<file path="src/rtl/tilelink_ul_formal_slave_pkg.sv">
// rtl/tilelink_ul_formal_slave_pkg.sv - TileLink opcodes, request entry type and beat helpers
package tl_formal_pkg;

  localparam logic [2:0] TL_A_PUT_FULL    = 3'd0;
  localparam logic [2:0] TL_A_PUT_PARTIAL = 3'd1;
  localparam logic [2:0] TL_A_ARITH       = 3'd2;
  localparam logic [2:0] TL_A_LOGIC       = 3'd3;
  localparam logic [2:0] TL_A_GET         = 3'd4;
  localparam logic [2:0] TL_A_INTENT      = 3'd5;

  localparam logic [2:0] TL_D_ACCESS_ACK      = 3'd0;
  localparam logic [2:0] TL_D_ACCESS_ACK_DATA = 3'd1;
  localparam logic [2:0] TL_D_HINT_ACK        = 3'd2;

  localparam int TL_MAX_SIZE_W   = 8;
  localparam int TL_MAX_SOURCE_W = 8;
  localparam int TL_CNT_W        = 16;

  // Fields are sized for the widest supported SIZE_W/SOURCE_W; the top zero-extends.
  typedef struct packed {
    logic [2:0]                 opcode;
    logic [TL_MAX_SIZE_W-1:0]   size;
    logic [TL_MAX_SOURCE_W-1:0] source;
  } tl_req_t;

  typedef enum logic {
    D_IDLE = 1'b0,
    D_BEAT = 1'b1
  } d_state_e;

  function automatic logic [TL_CNT_W-1:0] beats(input logic [TL_MAX_SIZE_W-1:0] size,
                                                input logic [TL_MAX_SIZE_W-1:0] lg_bytes);
    if (size <= lg_bytes) return TL_CNT_W'(1);
    return TL_CNT_W'(1) << (size - lg_bytes);
  endfunction

  function automatic logic a_has_data(input logic [2:0] op);
    return (op <= TL_A_LOGIC);
  endfunction

  function automatic logic d_has_data(input logic [2:0] op);
    return (op == TL_A_GET) || (op == TL_A_ARITH) || (op == TL_A_LOGIC);
  endfunction

  function automatic logic [2:0] d_opcode_of(input logic [2:0] op);
    if (d_has_data(op)) return TL_D_ACCESS_ACK_DATA;
    if (op == TL_A_INTENT) return TL_D_HINT_ACK;
    return TL_D_ACCESS_ACK;
  endfunction

endpackage

</file>
<file path="src/rtl/tilelink_ul_formal_slave_if.sv">
// rtl/tilelink_ul_formal_slave_if.sv - TileLink A/D channels plus free nondeterministic inputs
interface tilelink_ul_formal_slave_if #(
  parameter int DATA_W   = 32,
  parameter int ADDR_W   = 32,
  parameter int SIZE_W   = 4,
  parameter int SOURCE_W = 1
);
  localparam int BYTES = DATA_W / 8;

  logic                a_ready;
  logic                a_valid;
  logic [2:0]          a_opcode;
  logic [2:0]          a_param;
  logic [SIZE_W-1:0]   a_size;
  logic [SOURCE_W-1:0] a_source;
  logic [ADDR_W-1:0]   a_address;
  logic [BYTES-1:0]    a_mask;
  logic [DATA_W-1:0]   a_data;

  logic                d_ready;
  logic                d_valid;
  logic [2:0]          d_opcode;
  logic [1:0]          d_param;
  logic [SIZE_W-1:0]   d_size;
  logic [SOURCE_W-1:0] d_source;
  logic                d_sink;
  logic [DATA_W-1:0]   d_data;
  logic                d_error;

  logic                nd_stall_a;
  logic                nd_stall_d;
  logic [DATA_W-1:0]   nd_data;
  logic                nd_error;

  modport slave (
    output a_ready,
    input  a_valid, a_opcode, a_param, a_size, a_source, a_address, a_mask, a_data,
    input  d_ready,
    output d_valid, d_opcode, d_param, d_size, d_source, d_sink, d_data, d_error,
    input  nd_stall_a, nd_stall_d, nd_data, nd_error
  );

  modport master (
    input  a_ready,
    output a_valid, a_opcode, a_param, a_size, a_source, a_address, a_mask, a_data,
    output d_ready,
    input  d_valid, d_opcode, d_param, d_size, d_source, d_sink, d_data, d_error,
    output nd_stall_a, nd_stall_d, nd_data, nd_error
  );

endinterface

</file>
<file path="src/rtl/tilelink_ul_formal_slave_fifo.sv">
// rtl/tilelink_ul_formal_slave_fifo.sv - request queue with head and second-entry peek
module tl_req_fifo #(
  parameter  int WIDTH = 8,
  parameter  int DEPTH = 2,
  localparam int CW    = $clog2(DEPTH + 1)
) (
  input  logic             clock,
  input  logic             reset,
  input  logic             push_i,
  input  logic [WIDTH-1:0] wr_data_i,
  input  logic             pop_i,
  output logic [WIDTH-1:0] rd_data_o,
  output logic [WIDTH-1:0] rd_next_o,
  output logic             full_o,
  output logic             empty_o,
  output logic [CW-1:0]    count_o
);

  localparam int PW = (DEPTH > 1) ? $clog2(DEPTH) : 1;

  logic [WIDTH-1:0] mem_q [DEPTH];
  logic [PW-1:0]    wr_ptr_q, wr_ptr_d;
  logic [PW-1:0]    rd_ptr_q, rd_ptr_d;
  logic [CW-1:0]    count_q, count_d;
  logic             do_push, do_pop;

  function automatic logic [PW-1:0] next_ptr(input logic [PW-1:0] p);
    return (p == PW'(DEPTH - 1)) ? '0 : p + PW'(1);
  endfunction

  assign full_o    = (count_q == CW'(DEPTH));
  assign empty_o   = (count_q == '0);
  assign count_o   = count_q;
  assign do_push   = push_i && !full_o;
  assign do_pop    = pop_i && !empty_o;
  assign rd_data_o = mem_q[rd_ptr_q];
  // rd_next_o is only meaningful while count_o > 1.
  assign rd_next_o = mem_q[next_ptr(rd_ptr_q)];

  always_comb begin
    wr_ptr_d = do_push ? next_ptr(wr_ptr_q) : wr_ptr_q;
    rd_ptr_d = do_pop ? next_ptr(rd_ptr_q) : rd_ptr_q;
    count_d  = count_q;
    case ({do_push, do_pop})
      2'b10:   count_d = count_q + CW'(1);
      2'b01:   count_d = count_q - CW'(1);
      default: count_d = count_q;
    endcase
  end

  always_ff @(posedge clock) begin
    if (reset) begin
      wr_ptr_q <= '0;
      rd_ptr_q <= '0;
      count_q  <= '0;
    end else begin
      wr_ptr_q <= wr_ptr_d;
      rd_ptr_q <= rd_ptr_d;
      count_q  <= count_d;
    end
  end

  always_ff @(posedge clock) begin
    if (do_push) mem_q[wr_ptr_q] <= wr_data_i;
  end

endmodule

</file>
<file path="src/rtl/tilelink_ul_formal_slave.sv">
// rtl/tilelink_ul_formal_slave.sv - TileLink-UL/UH formal slave: queued in-order replies with nondeterministic data
module tilelink_ul_formal_slave
  import tl_formal_pkg::*;
#(
  parameter int DATA_W     = 32,
  parameter int ADDR_W     = 32,
  parameter int SIZE_W     = 4,
  parameter int SOURCE_W   = 1,
  parameter int QDEPTH     = 2,
  parameter bit ERR_INJECT = 1'b0,
  parameter bit FAST_MEM   = 1'b0
) (
  input logic                      clock,
  input logic                      reset,
  tilelink_ul_formal_slave_if.slave tl
);

  localparam int                      BYTES    = DATA_W / 8;
  localparam logic [TL_MAX_SIZE_W-1:0] LG_BYTES = TL_MAX_SIZE_W'($clog2(BYTES));
  localparam int                      CW       = $clog2(QDEPTH + 1);

  logic                full, empty;
  logic [CW-1:0]       count;
  tl_req_t             head, next;

  // A channel: beat counting and header capture
  tl_req_t             a_in, a_cur, a_hdr_q, a_hdr_d;
  logic [TL_CNT_W-1:0] a_cnt_q, a_cnt_d, a_beats;
  logic                a_ready, a_fire, a_last, push;

  assign a_ready    = !full && !reset && !(tl.nd_stall_a && !FAST_MEM);
  assign tl.a_ready = a_ready;
  assign a_fire     = tl.a_valid && a_ready;

  always_comb begin
    a_in.opcode = tl.a_opcode;
    a_in.size   = TL_MAX_SIZE_W'(tl.a_size);
    a_in.source = TL_MAX_SOURCE_W'(tl.a_source);
    a_cur       = (a_cnt_q == '0) ? a_in : a_hdr_q;
    a_beats     = a_has_data(a_cur.opcode) ? beats(a_cur.size, LG_BYTES) : TL_CNT_W'(1);
    a_last      = (a_cnt_q == a_beats - TL_CNT_W'(1));
    push        = a_fire && a_last;
    a_cnt_d     = a_cnt_q;
    a_hdr_d     = a_hdr_q;
    if (a_fire) begin
      a_cnt_d = a_last ? '0 : a_cnt_q + TL_CNT_W'(1);
      if (a_cnt_q == '0) a_hdr_d = a_in;
    end
  end

  always_ff @(posedge clock) begin
    if (reset) begin
      a_cnt_q <= '0;
      a_hdr_q <= '0;
    end else begin
      a_cnt_q <= a_cnt_d;
      a_hdr_q <= a_hdr_d;
    end
  end

  // D channel FSM
  d_state_e            state_q, state_d;
  logic [TL_CNT_W-1:0] d_cnt_q, d_cnt_d, d_beats;
  logic                d_fire, d_last, stall_d, pop, load;
  tl_req_t             load_req;

  logic [2:0]          d_opcode_q;
  logic [SIZE_W-1:0]   d_size_q;
  logic [SOURCE_W-1:0] d_source_q;
  logic [DATA_W-1:0]   d_data_q;
  logic                d_error_q;

  tl_req_fifo #(
    .WIDTH ($bits(tl_req_t)),
    .DEPTH (QDEPTH)
  ) u_fifo (
    .clock     (clock),
    .reset     (reset),
    .push_i    (push),
    .wr_data_i (a_cur),
    .pop_i     (pop),
    .rd_data_o (head),
    .rd_next_o (next),
    .full_o    (full),
    .empty_o   (empty),
    .count_o   (count)
  );

  always_comb begin
    state_d  = state_q;
    d_cnt_d  = d_cnt_q;
    pop      = 1'b0;
    load     = 1'b0;
    load_req = head;
    stall_d  = tl.nd_stall_d && !FAST_MEM;
    d_fire   = (state_q == D_BEAT) && tl.d_ready;
    d_beats  = d_has_data(head.opcode) ? beats(head.size, LG_BYTES) : TL_CNT_W'(1);
    d_last   = (d_cnt_q == d_beats - TL_CNT_W'(1));
    case (state_q)
      D_IDLE: begin
        if (!empty && !stall_d) begin
          state_d = D_BEAT;
          load    = 1'b1;
        end
      end
      D_BEAT: begin
        if (d_fire) begin
          if (d_last) begin
            pop     = 1'b1;
            d_cnt_d = '0;
            // Entries pushed this cycle are not yet visible: no bypass.
            if ((count > CW'(1)) && !stall_d) begin
              load     = 1'b1;
              load_req = next;
            end else begin
              state_d = D_IDLE;
            end
          end else begin
            d_cnt_d = d_cnt_q + TL_CNT_W'(1);
            if (!stall_d) load = 1'b1;
            else          state_d = D_IDLE;
          end
        end
      end
      default: state_d = D_IDLE;
    endcase
  end

  always_ff @(posedge clock) begin
    if (reset) begin
      state_q <= D_IDLE;
      d_cnt_q <= '0;
    end else begin
      state_q <= state_d;
      d_cnt_q <= d_cnt_d;
    end
  end

  // Output registers change only on a beat load, so they stay stable while stalled.
  always_ff @(posedge clock) begin
    if (reset || (!load && state_d == D_IDLE)) begin
      d_opcode_q <= '0;
      d_size_q   <= '0;
      d_source_q <= '0;
      d_data_q   <= '0;
      d_error_q  <= 1'b0;
    end else if (load) begin
      d_opcode_q <= d_opcode_of(load_req.opcode);
      d_size_q   <= SIZE_W'(load_req.size);
      d_source_q <= SOURCE_W'(load_req.source);
      d_data_q   <= d_has_data(load_req.opcode) ? tl.nd_data : '0;
      if (load_req.opcode[2:1] == 2'b11)
        d_error_q <= 1'b1;
      else
        d_error_q <= d_has_data(load_req.opcode) && ERR_INJECT && tl.nd_error;
    end
  end

  assign tl.d_valid  = (state_q == D_BEAT);
  assign tl.d_opcode = d_opcode_q;
  assign tl.d_param  = 2'b00;
  assign tl.d_size   = d_size_q;
  assign tl.d_source = d_source_q;
  assign tl.d_sink   = 1'b0;
  assign tl.d_data   = d_data_q;
  assign tl.d_error  = d_error_q;

  logic unused_ok;
  assign unused_ok = ^{tl.a_param, tl.a_address, tl.a_mask, tl.a_data, head, next, load_req};

endmodule

</file>
<file path="src/flat_wrapper.sv">
// flat-port wrapper written by rule: the top's interface ports become plain ports
module tilelink_ul_formal_slave_flat import tl_formal_pkg::*;
#(
  parameter int DATA_W     = 32,
  parameter int ADDR_W     = 32,
  parameter int SIZE_W     = 4,
  parameter int SOURCE_W   = 1,
  parameter int QDEPTH     = 2,
  parameter bit ERR_INJECT = 1'b0,
  parameter bit FAST_MEM   = 1'b0
)
  (clock, reset, tl_a_ready, tl_a_valid, tl_a_opcode, tl_a_param, tl_a_size, tl_a_source, tl_a_address, tl_a_mask, tl_a_data, tl_d_ready, tl_d_valid, tl_d_opcode, tl_d_param, tl_d_size, tl_d_source, tl_d_sink, tl_d_data, tl_d_error, tl_nd_stall_a, tl_nd_stall_d, tl_nd_data, tl_nd_error);
  tilelink_ul_formal_slave_if #(.DATA_W(DATA_W), .ADDR_W(ADDR_W), .SIZE_W(SIZE_W), .SOURCE_W(SOURCE_W)) tl_i ();
  input logic clock;
  input logic reset;
  output wire logic [$bits(tl_i.a_ready)-1:0] tl_a_ready;
  input wire logic [$bits(tl_i.a_valid)-1:0] tl_a_valid;
  input wire logic [$bits(tl_i.a_opcode)-1:0] tl_a_opcode;
  input wire logic [$bits(tl_i.a_param)-1:0] tl_a_param;
  input wire logic [$bits(tl_i.a_size)-1:0] tl_a_size;
  input wire logic [$bits(tl_i.a_source)-1:0] tl_a_source;
  input wire logic [$bits(tl_i.a_address)-1:0] tl_a_address;
  input wire logic [$bits(tl_i.a_mask)-1:0] tl_a_mask;
  input wire logic [$bits(tl_i.a_data)-1:0] tl_a_data;
  input wire logic [$bits(tl_i.d_ready)-1:0] tl_d_ready;
  output wire logic [$bits(tl_i.d_valid)-1:0] tl_d_valid;
  output wire logic [$bits(tl_i.d_opcode)-1:0] tl_d_opcode;
  output wire logic [$bits(tl_i.d_param)-1:0] tl_d_param;
  output wire logic [$bits(tl_i.d_size)-1:0] tl_d_size;
  output wire logic [$bits(tl_i.d_source)-1:0] tl_d_source;
  output wire logic [$bits(tl_i.d_sink)-1:0] tl_d_sink;
  output wire logic [$bits(tl_i.d_data)-1:0] tl_d_data;
  output wire logic [$bits(tl_i.d_error)-1:0] tl_d_error;
  input wire logic [$bits(tl_i.nd_stall_a)-1:0] tl_nd_stall_a;
  input wire logic [$bits(tl_i.nd_stall_d)-1:0] tl_nd_stall_d;
  input wire logic [$bits(tl_i.nd_data)-1:0] tl_nd_data;
  input wire logic [$bits(tl_i.nd_error)-1:0] tl_nd_error;
  assign tl_a_ready = tl_i.a_ready;
  assign tl_i.a_valid = tl_a_valid;
  assign tl_i.a_opcode = tl_a_opcode;
  assign tl_i.a_param = tl_a_param;
  assign tl_i.a_size = tl_a_size;
  assign tl_i.a_source = tl_a_source;
  assign tl_i.a_address = tl_a_address;
  assign tl_i.a_mask = tl_a_mask;
  assign tl_i.a_data = tl_a_data;
  assign tl_i.d_ready = tl_d_ready;
  assign tl_d_valid = tl_i.d_valid;
  assign tl_d_opcode = tl_i.d_opcode;
  assign tl_d_param = tl_i.d_param;
  assign tl_d_size = tl_i.d_size;
  assign tl_d_source = tl_i.d_source;
  assign tl_d_sink = tl_i.d_sink;
  assign tl_d_data = tl_i.d_data;
  assign tl_d_error = tl_i.d_error;
  assign tl_i.nd_stall_a = tl_nd_stall_a;
  assign tl_i.nd_stall_d = tl_nd_stall_d;
  assign tl_i.nd_data = tl_nd_data;
  assign tl_i.nd_error = tl_nd_error;
  tilelink_ul_formal_slave #(.DATA_W(DATA_W), .ADDR_W(ADDR_W), .SIZE_W(SIZE_W), .SOURCE_W(SOURCE_W), .QDEPTH(QDEPTH), .ERR_INJECT(ERR_INJECT), .FAST_MEM(FAST_MEM)) u_core (.clock(clock), .reset(reset), .tl(tl_i));
endmodule
</file>
<file path="config.mk">
export PLATFORM = ihp-sg13g2
export DESIGN_NAME = tilelink_ul_formal_slave_flat
export DESIGN_NICKNAME = d
export VERILOG_FILES = /design/src/rtl/tilelink_ul_formal_slave_pkg.sv /design/src/rtl/tilelink_ul_formal_slave_if.sv /design/src/rtl/tilelink_ul_formal_slave_fifo.sv /design/src/rtl/tilelink_ul_formal_slave.sv /design/src/flat_wrapper.sv
export SDC_FILE = /design/constraint.sdc
export NUM_CORES = 1
export LEC_CHECK = 0
export BUFFER_PORTS_ARGS = -buffer_cell sg13g2_buf_2
export CORE_MARGIN = 35
export CORE_UTILIZATION = 45
export DETAILED_ROUTE_END_ITERATION = 10
export PLACE_DENSITY_LB_ADDON = 0.05
export SLEW_MARGIN = 20
export SYNTH_ARGS = -nofsm -noshare
export SYNTH_HDL_FRONTEND = slang
export SYNTH_HIERARCHICAL = 1
export SYNTH_SLANG_ARGS = --single-unit
</file>
<file path="constraint.sdc">
create_clock -name clock -period 6.3 [get_ports clock]
set_input_delay 1.26 -clock clock [delete_from_list [all_inputs] [get_ports clock]]
set_output_delay 1.26 -clock clock [all_outputs]
set_load 0.05 [all_outputs]
</file>
After elaboration in Yosys (flattened, before gate mapping)
Memory sizes are Yosys's and may differ from the RTL's. A register that Yosys moved wholly into a read port is not among the register bits.
Index checks and enable logic that the tools add are counted.
{ "word_totals": {"regBits": 97, "ramBits": 38, "out_inout_bits": 46, "word_cells": 117, "n_memories": 1} }
{ "classes": {"add_sub_neg": 10, "n_lt_le_gt_ge": 4, "n_eq_ne": 13, "shift": 2, "mux": 46, "n_bitwise": 2, "n_reduce_logical": 25} }
{ "mem_list": {"columns": ["memory", "words", "width", "rd", "rd_clocked_by_memory_dff", "write_ports", "line", "rtl"], "rows": [
  ["u_core.u_fifo.mem_q", 2, 19, 2, 1, 1, "tilelink_ul_formal_slave_fifo.sv:21", "logic [WIDTH-1:0] mem_q [DEPTH];"]
]} }
{ "op_table": {"columns": ["operator", "count"], "rows": [
  ["$mux 16", 8],
  ["$mux 19", 5],
  ["$add 16x1->16 const B", 2],
  ["$eq 16x16->1", 2],
  ["$mux 32", 1],
  ["$shl 1x8->16 const A", 2],
  ["$sub 16x1->16 const B", 2],
  ["$mux 1", 25],
  ["$le 8x2->1 const B", 2],
  ["$logic_not 16->1", 1],
  ["$sub 8x2->8 const B", 2],
  ["$eq 3x2->1 const B", 4],
  ["$mux 3", 4],
  ["$logic_and 1x1->1", 10],
  ["$eq 3x3->1 const B", 3],
  ["$eq 2x2->1 const B", 3],
  ["$logic_not 1->1", 6],
  ["$logic_or 1x1->1", 5],
  ["$pmux 1 s2", 2],
  ["$pmux 2 s2", 1],
  ["$le 3x2->1 const B", 1],
  ["$add 1x1->1 const B", 2],
  ["$add 2x1->2 const B", 1],
  ["$eq 2x1->1 const B", 1],
  ["other kinds (6)", 7]
]} }

Depth between registers and ports, before layout
Gate-level depths: netlist of run 1.
{ "logic_depth": {"ltp_word": 20, "mapped_depth": 18} }

Cells and area by module
Netlist of run 1, hierarchy kept.
{ "modules_own_cells": {"columns": ["module", "instances", "cells_per_inst", "area_each_um2"], "rows": [
  ["tilelink_ul_formal_slave", 1, 766, 11201.7],
  ["tl_req_fifo", 1, 152, 3922.7]
]} }

Least setup slack after synthesis of run 1
No wires, ideal clock.
{ "synth_timing": {"kind": "input to register", "from": "input tl_a_size[2]", "to": "memory u_core/u_fifo/mem_q[0][11] in the netlist's numbering", "setup_ns": 0.122, "t_arrival_ns": 3.227, "slack_ns": 2.951, "cell_stages": 16, "n_path_buf": 4, "path_cell_list": "buf_1 > nand2b_1 > a21o_1 > a221oi_1 > a221oi_1 > buf_4 > a21o_1 > a221oi_1 > and4_1 > nand2b_1 > nor2_1 > inv_1 > nor3_2 > buf_8 > buf_16 > mux2_1"} }
{ "synth_via": {"elab_chain_cells": 11} }
{ "synth_rtl": {"columns": ["item", "line", "rtl"], "rows": [
  ["start: declaration", "flat_wrapper.sv:20", "input wire logic [$bits(tl_i.a_size)-1:0] tl_a_size;"],
  ["$mux 19 (*)", "tilelink_ul_formal_slave.sv:39", "a_cur = (a_cnt_q == '0) ? a_in : a_hdr_q;"],
  ["$sub 8x2->8 or $le 8x2->1 (tied branches)", "tilelink_ul_formal_slave_pkg.sv:34, tilelink_ul_formal_slave_pkg.sv:33", null],
  ["$shl 1x8->16 or $mux 1 (tied branches)", "tilelink_ul_formal_slave_pkg.sv:34, tilelink_ul_formal_slave_pkg.sv:33", null],
  ["$mux 16 (*)", "tilelink_ul_formal_slave_pkg.sv:34", "return TL_CNT_W'(1) << (size - lg_bytes);"],
  ["$mux 16 (*)", "tilelink_ul_formal_slave.sv:40", "a_beats = a_has_data(a_cur.opcode) ? beats(a_cur.size, LG_BYTES) : TL_CNT_W'(1);"],
  ["$sub 16x1->16 (*)", "tilelink_ul_formal_slave.sv:41", "a_last = (a_cnt_q == a_beats - TL_CNT_W'(1));"],
  ["$eq 16x16->1 (*)", "tilelink_ul_formal_slave.sv:41", null],
  ["$logic_and 1x1->1 (*)", "tilelink_ul_formal_slave.sv:42", "push = a_fire && a_last;"],
  ["named net u_core.push", "tilelink_ul_formal_slave.sv:29", "logic a_ready, a_fire, a_last, push;"],
  ["$logic_and 1x1->1 (*)", "tilelink_ul_formal_slave_fifo.sv:34", "assign do_push = push_i && !full_o;"],
  ["$mux 1 (*)", "tilelink_ul_formal_slave_fifo.sv:64", "if (do_push) mem_q[wr_ptr_q] <= wr_data_i;"],
  ["$mux 1 (not written as such) (*)", "tilelink_ul_formal_slave_fifo.sv:64", null],
  ["end: declaration", "tilelink_ul_formal_slave_fifo.sv:21", null]
]} }
The timed path passes the listed nets; every way through them passes the cells marked *.

Final worst setup path of run 1
{ "layout_timing": {"from": "input tl_a_size[0]", "to": "memory u_core/u_fifo/mem_q[0][0] in the netlist's numbering"} }
Same word-level chain as after synthesis.

==> results.md, run 1 <==
* DRT Pass-1 Iters at 4
* Chip Width at 242 um
* Die ar. at 0.0588 mm2
* Slowest library cell on the worst path: a221oi_1
* Worst skew pair latency at 0.37 ns
* Gate Count Post-Synth at 851
* Fillers at 1,676
* Drt total wl at 27,300 um
* Fin. Hold Viols at 0
* CTS Buf Count at 49
* P&R area growth vs syn at 18.9%
* Row count at 44
* Final Cycle Share at 0.582
* GRT overflow at 0
* Synth Warn # at 5
* Avg Inst Size Synth at 15.7 um2
* Max Clk Rate at 273 MHz
* Setup Total Neg Slack at 0 ns
* CP arrival at 3.91 ns
* Via count at 6,240
* Worst Path Required at 6.55 ns
* R2R cell count at 15
* Antenna-violating nets left at 0
* Leakage at 867 nW
* First-pass GRT wire length at 41,700 um
* Setup bufs post-CTS at 0
* Hold Path Depth at 2
* Layout cell share with drive strength beyond 1 at 0.140
* Min Tclk post-route at 3.66 ns
* Final setup viols at 0
* CTS H-tree depth at 5
* Crit Path Max Fanout at 8
* Max-cap violations at 0
* Final weighted congestion in routability-driven placement at 0.541
* Status: complete, but fails checks
* Worst clock skew at 0.00470 ns
* Worst Max-Slew Pin Slew at 0.525 ns
* Post-placement setup slack at 2.29 ns
* ANT cells at 0
* Vias in the first global route at 6,334
* Worst min path class: flop to flop
* Initial antenna violation count at 0
* Hold Slack at 0.282 ns
* Worst path max stage delay at 0.44 ns
* Clock root buffer master: buf_8
* Clock buffer depth at 3
* Clock Sinks at 114
* Relative slew slack at 0.791
* Fin nets at 1,192
* Hold_buf cts at 0
* Pwr dens at 146 mW/mm2
* Failing checks: fanout limit
* Kind of critical path: input port to flop
* CTS tree: built
* Crit path cell chain: buf_2, nand2_1, a21oi_1, nand2_1, a221oi_1, nand3_1, a221oi_1, and4_1, nand2b_1, nor2_1, inv_1, nor3_2, buf_1, mux2_1
* R2R Path End: u_core/tl.d_data[26]$_SDFFE_PP0P_
* Final total power at 2.32 mW
* Pin count of the biggest net entering global routing at 17
* Core Region at 0.0287 mm2
* Unrepaired setup endpoints after global routing: no
* Count of pins over their slew limit at 0
* Tap cells at 0
* Sink of the worst hold path: u_core/tl.d_data[27]$_SDFFE_PP0P_
* FF-to-FF setup slack at 2.84 ns
* Starting Density at 0.467
* Total GRT Usage at 0.0616
* Vias/cell at 5.75
* Worst VDD drop at 0.00189 V
* CTS clk-pin slew, worst paths at 0.02 ns
* Crit end category: flop
* Avg WL per Cell at 25.2 um
* Die H at 242 um
* IO Pins at 164
* Setup crit start kind: input port
* Hold_sp: u_core/tl.d_data[27]$_SDFFE_PP0P_
* HPWL after DPL at 21,700 um
* First DRT Iteration DRCs at 347
* Final core occ at 0.555
* Worst setup margin at 2.64 ns
* Post-CTS Resized at 0
* IO buf count at 87
* Mapped Area at 0.0134 mm2
* Max-fanout violation count at 1
* DR DRC count at 0
==> layout by cell type, fill, tap and decap left out, types with 29 or more instances in the layout <==
cell type	instances
and2_1	29
a21oi_1	44
buf_1	50
tiehi	114
nand2_1	64
nand3_1	62
mux2_1	57
o21ai_1	62
inv_1	70
buf_2	87
dfrbpq_1	114
nor2_1	56
buf_8	33
==> worst max-delay path by stage <==
stage               slack, ns  cells after the start                              endpoint          from
finish                   2.64                     14   u_core/u_fifo/mem_q[0][0]$_DFFE_PP_  tl_a_size[0]
global route             2.36                     14  u_core/u_fifo/mem_q[0][16]$_DFFE_PP_  tl_a_size[3]
CTS                      2.67                     14  u_core/u_fifo/mem_q[0][14]$_DFFE_PP_  tl_a_size[0]
detailed placement       2.29                     14  u_core/u_fifo/mem_q[0][17]$_DFFE_PP_  tl_a_size[3]
global placement         2.29                     14  u_core/u_fifo/mem_q[0][12]$_DFFE_PP_  tl_a_size[3]
floorplan                2.97                     16  u_core/u_fifo/mem_q[0][11]$_DFFE_PP_  tl_a_size[2]
==> metal layers <==
layer | GRT usage | routed length [um] | vias up | share of wire
Metal5 | 0 | 0 | - | 0
Metal4 | 0.000882 | 846 | 0 | 0.031
Metal3 | 0.0926 | 11400 | 120 | 0.42
Metal2 | 0.160 | 15100 | 2771 | 0.55
Metal1 | - | - | 3349 | -
==> final cells by class <==
cell class	count	area [um2]	area share
clock buffer	49	1500	0.0945
clock inverter	14	76.2	0.00479
inverter	57	312	0.0196
multi-input combinational	597	6420	0.404
sequential	114	5580	0.351
tie	118	856	0.0538
timing repair buffer	137	1150	0.0724
==> registers in the layout, summed over array words and instances, names as in the netlist, named ones only <==
| name | cells |
|---|---|
| u_core/u_fifo/mem_q | 24 |
| u_core/a_cnt_q | 16 |
| u_core/tl.d_error | 1 |
| u_core/u_fifo/count_o | 2 |
| u_core/a_hdr_q | 12 |
| u_core/d_cnt_q | 16 |
| u_core/tl.d_valid | 1 |
| u_core/tl.d_opcode | 2 |
| u_core/tl.d_source | 1 |
| u_core/tl.d_size | 4 |
| u_core/u_fifo/rd_ptr_q | 1 |
| u_core/tl.d_data | 32 |
| u_core/u_fifo/wr_ptr_q | 1 |
==> power by group <==
part	internal [mW]	switching, mW
clock network	0.758	0.291
logic	0.0979	0.148
registers	1.01	0.0117
total	1.87	0.451
==> through the flow <==
stage / instance area [um2] / std cells
4_1_cts: 15900 / 1086
3_5_place_dp: 14300 / 1023
3_3_place_gp: 14300 / 1023
6_report: 15900 / 1086
5_1_grt: 15900 / 1086
2_1_floorplan: 14200 / 966
==> worst max-delay path: cells and delay by family <==
family                 cells  cell delay [ns]
and+or+nand+nor            7             1.19
buffers and inverters      3             0.52
muxes                      1             0.21
AOI/OAI and AO/OA          3             0.73
Power figures use the tool's default switching activity.
==> run 2, diff against run 1 <==
Settings changed: ABC_AREA set to 1.
Clock period 6.3 ns to 3.4 ns, I/O delays scaled along.
==> run 2 against run 1 <==
Against the previous run:
- the flow still finishes with violations (fanout limit)
- area after synthesis decreased by 7.1%
- sequential power increased by 80%
- power increased by 75%
- flip-flop and latch count unchanged
- clock power increased by 86%
- via count increased by 3.2%
- worst setup slack got worse by 2.4 ns
- global-route usage decreased by 0.32 points
- wire length decreased by 8.9%
- cell count increased by 15%
- critical path type is now flop to flop
- critical endpoint is now u_core/u_fifo/mem_q[1][9]$_DFFE_PP_
==> results.md, run 2 <==
* Status: complete, but fails checks
* Failing checks: fanout limit
* FF-to-FF setup slack at 0.22 ns (-2.62 ns)
* Clock buffer depth at 3 (unchanged)
* Worst min path class: flop to flop
* Largest register FFs at 32 (unchanged)
* Vias/cell at 5.14 (-10%)
* Layout cell share with drive strength beyond 1 at 0.201 (+0.0613)
* P&R area growth vs syn at 31.0%
* Count of pins over their slew limit at 0 (unchanged)
* Via count at 6,439 (+3.2%)
* CTS Buf Count at 49 (unchanged)
* Fillers at 1,516 (-9.5%)
* Global-route Metal4 utilization at 0 (-0.000882)
* Reg power frac at 0.455 (+0.014)
* Kind of critical path: flop to flop
* FF/Latch Area at 0.00560 mm2 (+0.29%)
* Worst Path Required at 3.64 ns (-2.91 ns)
* Die ar. at 0.0558 mm2 (-5.1%)
* R2R cell count at 32 (+17)
* DRT Pass-1 Iters at 4 (unchanged)
* Gate Count Post-Synth at 918 (+7.9%)
* Worst Max-Slew Pin Slew at 0.262 ns (-0.263 ns)
* Post-placement setup slack at 0.0431 ns (-2.25 ns)
* Avg WL per Cell at 19.9 um (-21%)
* Most common cell after layout, fill and taps aside: nand2_1
* Worst clock skew at 0.00833 ns (+0.00364 ns)
* DP Cell Count at 1,145 (+12%)
* Cell Count, Final, Fillers Out at 1,252 (+15%)
* Fin nets at 1,358 (+14%)
* Avg Inst Size Synth at 13.5 um2 (-14%)
* Pin count of the biggest net entering global routing at 17 (unchanged)
* Clock Sinks at 114 (unchanged)
* Final weighted congestion in routability-driven placement at 0.547 (+1.1%)
* Worst setup margin at 0.220 ns (-2.42 ns)
* Setup Total Neg Slack at 0 ns (unchanged)
* Starting Density at 0.460 (-0.00662)
* Worst VDD drop at 0.00713 V (+280%)
* Cell area after layout at 0.0163 mm2 (+2.3%)
* Chip Width at 236 um (-2.6%)
* Final Cycle Share at 0.935
* Leakage at 756 nW (-13%)
* Multi-input gate area at 0.00574 mm2 (-11%)
* HPWL after DPL at 19,600 um (-10%)
* DR DRC count at 0 (unchanged)
* GRT busiest layer: Metal2
* Comb pwr share at 0.063 (-0.043)
* Hold Path Depth at 2 (unchanged)
* Clock share of power at 0.482 (+0.029)
* Drt total wl at 24,900 um (-8.9%)
* Tap cells at 0 (unchanged)
* Final setup viols at 0 (unchanged)
* Net Sw Frac at 0.175 (-0.0197)
* Core Region at 0.0270 mm2 (-5.8%)
* Internal at 3.34 mW (+79%)
* Crit Path Max Fanout at 5 (-3)
* Global routing Metal2 resource utilization at 0.138 (-0.0223)
* Total GRT Usage at 0.0584 (-0.00320)
* Pwr dens at 249 mW/mm2 (+71%)
* Leading cell types in the layout, fill and taps excluded: 142 x nand2_1, 118 x inv_1, 114 x tiehi
* Hold Slack at 0.276 ns (-0.00661 ns)
* IO buf count at 87 (unchanged)
* GR Util Metal3 at 0.0995 (+0.00698)
* Crit end category: flop
* Placement Cell Area at 0.0141 mm2 (-1.3%)
* Vias in the first global route at 6,388 (+0.85%)
* Synth Warn # at 5 (unchanged)
* CTS tree: built
* Antenna-violating nets left at 0 (unchanged)
* Row count at 43 (-2.3%)
* CP arrival at 3.41 ns (-0.50 ns)
* Clock root buffer master: buf_8
* Hold_buf cts at 0 (unchanged)
* CTS H-tree depth at 5 (unchanged)
* Worst path max stage delay at 0.20 ns (-0.24 ns)
* Min Tclk post-route at 3.18 ns
* Max-fanout violation count at 1 (unchanged)
* First-pass GRT wire length at 38,300 um (-8.1%)
* Relative slew slack at 0.895 (+0.105)
* Most Frequent Cell on Critical Path: nand2_2
* Setup crit start kind: flop
* Switching pwr at 0.709 mW (+57%)
* Worst skew pair latency at 0.37 ns (about the same)
* CTS clk-pin slew, worst paths at 0.02 ns (about the same)
* Initial antenna violation count at 0 (unchanged)
* ANT cells at 0 (unchanged)
* Fin. Hold Viols at 0 (unchanged)
* Die H at 236 um (-2.6%)
* Mapped Area at 0.0124 mm2 (-7.1%)
* GRT overflow at 0 (unchanged)
* Slowest library cell on the worst path: dfrbpq_2
* First DRT Iteration DRCs at 239 (-31%)
* Max Clk Rate at 315 MHz
* Max-cap violations at 0 (unchanged)
* IO Pins at 164 (unchanged)
run 2: cell type report:
cell class | count | share of cell area
Clock buffer | 49 | 0.0924
Clock inverter | 14 | 0.00468
Inverter | 109 | 0.0377
Multi-Input combinational cell | 643 | 0.353
Sequential cell | 114 | 0.344
Tie cell | 118 | 0.0526
Timing Repair Buffer | 205 | 0.116
run 2: worst max-delay path: cells and delay by family, from the launching register on:
kind	cells	cell delay, ns
and+or+nand+nor	26	2.24
buffers and inverters	4	0.46
DFF	1	0.20
xor gates and xnor gates	1	0.09
AOI/OAI and AO/OA	1	0.08
run 2: repair_timing:
item | CTS | global route
resized for setup | 0 | 51
setup buffers | 0 | 44
setup endpoints to repair | 0 | 91
run 2: power by group through the flow:
stage | Combinational (mW) | Sequential (mW) | Clock, mW
finish | 0.255 | 1.84 | 1.95
global route | 0.285 | 1.84 | 2.06
CTS | 0.223 | 1.84 | 1.98
detailed placement | 0.222 | 1.86 | 0
global placement | 0.220 | 1.86 | 0
floorplan | 0.163 | 1.85 | 0
run 2: worst paths after layout:
check                             startpoint                                   to
max           u_core/a_cnt_q[3]$_SDFFE_PP0P_  u_core/u_fifo/mem_q[1][9]$_DFFE_PP_
min reg2reg  u_core/a_hdr_q[14]$_SDFFE_PP0P_      u_core/a_hdr_q[14]$_SDFFE_PP0P_
min          u_core/a_hdr_q[14]$_SDFFE_PP0P_      u_core/a_hdr_q[14]$_SDFFE_PP0P_
max reg2reg   u_core/a_cnt_q[3]$_SDFFE_PP0P_  u_core/u_fifo/mem_q[1][9]$_DFFE_PP_
run 2: metal layers:
metal	wire length (um)	vias to the layer above
Metal3	11400	78
Metal2	13100	2785
Metal5	9	-
Metal1	-	3574
Metal4	433	2
run 2: stage by stage:
step	util	total power, mW
2_1_floorplan	-	2.02
3_3_place_gp	0.524	2.08
3_5_place_dp	0.524	2.08
4_1_cts	0.582	4.04
5_1_grt	0.603	4.18
6_report	0.603	4.05
==> run 3, diff against run 2 <==
Settings changed: CORE_UTILIZATION 45 to 50.
==> run 3 against run 2 <==
Against the previous run:
- the flow still finishes with violations (fanout limit)
- first-iteration DRC count is 20% lower
- global-route usage is 0.44 points higher
- die area is 7.1% lower
- sequential power hardly changed
- wire length is 0.41% lower
- power is 0.20% lower
- clock skew is 0.00052 ns higher
- maximum frequency is 1.7% higher
- sequential share of layout area is 0.74 points higher
- worst hold slack better by 0.0015 ns
- final area is 2.4% lower
- critical path type unchanged
- largest power group unchanged
==> results.md, run 3 (synthesis results as in run 2) <==
* Status: complete, but fails checks
* Failing checks: fanout limit
* Worst skew pair latency at 0.37 ns (about the same)
* Clock root buffer master: buf_8
* Internal at 3.33 mW (-0.23%)
* Cell area after layout at 0.0159 mm2 (-2.4%)
* Most common cell after layout, fill and taps aside: nand2_1
* Total GRT Usage at 0.0628 (+0.00441)
* IO Pins at 164 (unchanged)
* Kind of critical path: flop to flop
* Tap cells at 0 (unchanged)
* Crit Path Max Fanout at 8 (+3)
* Worst min path class: flop to flop
* CP arrival at 3.37 ns (-0.04 ns)
* Family with the most delay on the worst path: simple AND/OR/NAND/NOR gates
* Fin. Hold Viols at 0 (unchanged)
* HPWL after DPL at 19,400 um (-0.76%)
* Hold Slack at 0.277 ns (+0.00145 ns)
* Unrepaired setup endpoints after global routing: yes
* Final weighted congestion in routability-driven placement at 0.570 (+4.2%)
* Crit end category: flop
* Via count at 6,304 (-2.1%)
* Slowest library cell on the worst path: dfrbpq_2
* Initial antenna violation count at 0 (unchanged)
* Placement Cell Area at 0.0141 mm2 (-0.38%)
* CTS tree: built
* Switching pwr at 0.709 mW (about the same)
* Hold_buf cts at 0 (unchanged)
* DR DRC count at 0 (unchanged)
* Multi-input gate area at 0.00568 mm2 (-1.2%)
* Clock Sinks at 114 (unchanged)
* Worst Setup EP: u_core/tl.d_data[1]$_SDFFE_PP0P_
* Final total power at 4.04 mW (-0.20%)
* Layout cell share with drive strength beyond 1 at 0.178 (-0.0230)
* Largest register FFs at 32 (unchanged)
* FF/Latch Area at 0.00559 mm2 (-0.26%)
* FF-to-FF setup slack at 0.28 ns (+0.05 ns)
* Worst clock skew at 0.00886 ns (+0.000522 ns)
* Leading cell types in the layout, fill and taps excluded: 150 x nand2_1, 119 x nor2_1, 118 x inv_1
* First DRT Iteration DRCs at 192 (-20%)
* Relative slew slack at 0.851 (-0.0445)
* Net Sw Frac at 0.175 (+0.000335)
* Starting Density at 0.522 (+0.0617)
* Worst VDD drop at 0.00386 V (-46%)
* Leakage at 576 nW (-24%)
* Die ar. at 0.0518 mm2 (-7.1%)
* Final Cycle Share at 0.919 (-0.0161)
* CP Depth at 27 (-16%)
* Wire length on Metal3 at 11,500 um (+0.95%)
* Buf/Inv on CP at 7 (+3)
* Chip Width at 228 um (-3.6%)
* Most Frequent Cell on Critical Path: buf_1
* R2R cell count at 27 (-16%)
* CTS H-tree depth at 5 (unchanged)
* Comb pwr share at 0.060 (-0.003)
* Core Region at 0.0238 mm2 (-12%)
* First-pass GRT wire length at 38,500 um (+0.49%)
* Cell Count, Final, Fillers Out at 1,223 (-2.3%)
* Hold_sp: u_core/a_hdr_q[13]$_SDFFE_PP0P_
* IO buf count at 87 (unchanged)
* Final setup viols at 0 (unchanged)
* Max-cap violations at 0 (unchanged)
* Antenna-violating nets left at 0 (unchanged)
* P&R area growth vs syn at 27.9%
* Drt total wl at 24,800 um (-0.41%)
* Pin count of the biggest net entering global routing at 17 (unchanged)
* ANT cells at 0 (unchanged)
* Clock buffer depth at 3 (unchanged)
* Vias/cell at 5.15 (+0.22%)
* Max Clk Rate at 320 MHz (+1.7%)
* Setup crit start kind: flop
* Final core occ at 0.668 (+0.0646)
* Fillers at 1,261 (-17%)
* GRT overflow at 0 (unchanged)
* Fin nets at 1,329 (-2.1%)
* Pwr dens at 254 mW/mm2 (+2.2%)
* Worst Path Required at 3.64 ns (about the same)
* R2R Path End: u_core/tl.d_data[1]$_SDFFE_PP0P_
* Worst setup margin at 0.275 ns (+0.0546 ns)
* CTS Buf Count at 49 (unchanged)
* CTS clk-pin slew, worst paths at 0.02 ns (about the same)
* Vias in the first global route at 6,406 (+0.28%)
* Metal2 Wirelength at 13,100 um (+0.54%)
* Avg WL per Cell at 20.3 um (+1.9%)
* Reg power frac at 0.456 (about the same)
* Die H at 228 um (-3.6%)
* DRT Pass-1 Iters at 4 (unchanged)
* Min Tclk post-route at 3.12 ns (-0.0546 ns)
* Setup Total Neg Slack at 0 ns (unchanged)
* Count of pins over their slew limit at 0 (unchanged)
* DP Cell Count at 1,138 (-0.61%)
* Row count at 40 (-7.0%)
* Worst path max stage delay at 0.22 ns (+0.02 ns)
* Metal4 wire length at 160 um (-63%)
* Max-fanout violation count at 1 (unchanged)
* Clock share of power at 0.484 (+0.002)
* Worst Max-Slew Pin Slew at 0.374 ns (+0.112 ns)
* Post-placement setup slack at 0.0529 ns (+0.00982 ns)
## run 3: changes by cell type in the layout (fill, tap and decap cells not counted), sizes merged
cell / previous run / this run
buf: 254 / 225
## run 3: what timing repair did
item,CTS,global route
endpoints found under the setup margin,0,92
setup buffers,0,22
gates resized for setup,0,17
## run 3: cell type report
class	count	share of cell area
Clock inverter	14	0.00480
Clock buffer	49	0.0946
Tie cell	118	0.0539
Timing Repair Buffer	176	0.0997
Sequential cell	114	0.352
Multi-Input combinational cell	643	0.357
Inverter	109	0.0384
## run 3: worst reg2reg max path, stage by stage (launching register included)
cell and delay, ns:
dfrbpq_2 0.22, buf_8 0.10, buf_2 0.11, o21ai_1 0.10
nor2_1 0.10, nor2b_1 0.13, nor2b_2 0.05, nand3_1 0.06
nor3_1 0.06, nor2b_2 0.10, nand4_1 0.19, buf_1 0.12
buf_1 0.07, nor2_1 0.08, xnor2_1 0.10, nand3_1 0.09
nor2_1 0.09, nand2_1 0.07, nor2b_1 0.07, nand3_1 0.11
nor2b_2 0.13, nor2_1 0.07, a21oi_1 0.07, buf_1 0.16
buf_1 0.19, buf_1 0.21, nand2_1 0.09, a21oi_1 0.08
## run 3: power by group through the flow
stage	combinational [mW]	sequential [mW]	clock, mW
2_1_floorplan	0.163	1.85	0
3_3_place_gp	0.218	1.86	0
3_5_place_dp	0.221	1.86	0
4_1_cts	0.222	1.84	1.98
5_1_grt	0.272	1.84	2.06
6_report	0.243	1.84	1.96
## run 3: worst min-delay path by stage
stage,to,depth (start not counted)
3_3_place_gp,u_core/a_hdr_q[15]$_SDFFE_PP0P_,2
4_1_cts,u_core/a_hdr_q[15]$_SDFFE_PP0P_,2
6_report,u_core/a_hdr_q[13]$_SDFFE_PP0P_,2
3_5_place_dp,u_core/a_hdr_q[15]$_SDFFE_PP0P_,2
2_1_floorplan,u_core/a_hdr_q[13]$_SDFFE_PP0P_,2
5_1_grt,u_core/a_hdr_q[11]$_SDFFE_PP0P_,2
## run 3: metal layers
| metal | global-route usage | vias up | part of all wire |
|---|---|---|---|
| Metal4 | 0 | 0 | 0.0065 |
| Metal3 | 0.109 | 48 | 0.46 |
| Metal2 | 0.146 | 2749 | 0.53 |
| Metal5 | 0 | - | 0 |
| Metal1 | - | 3507 | - |
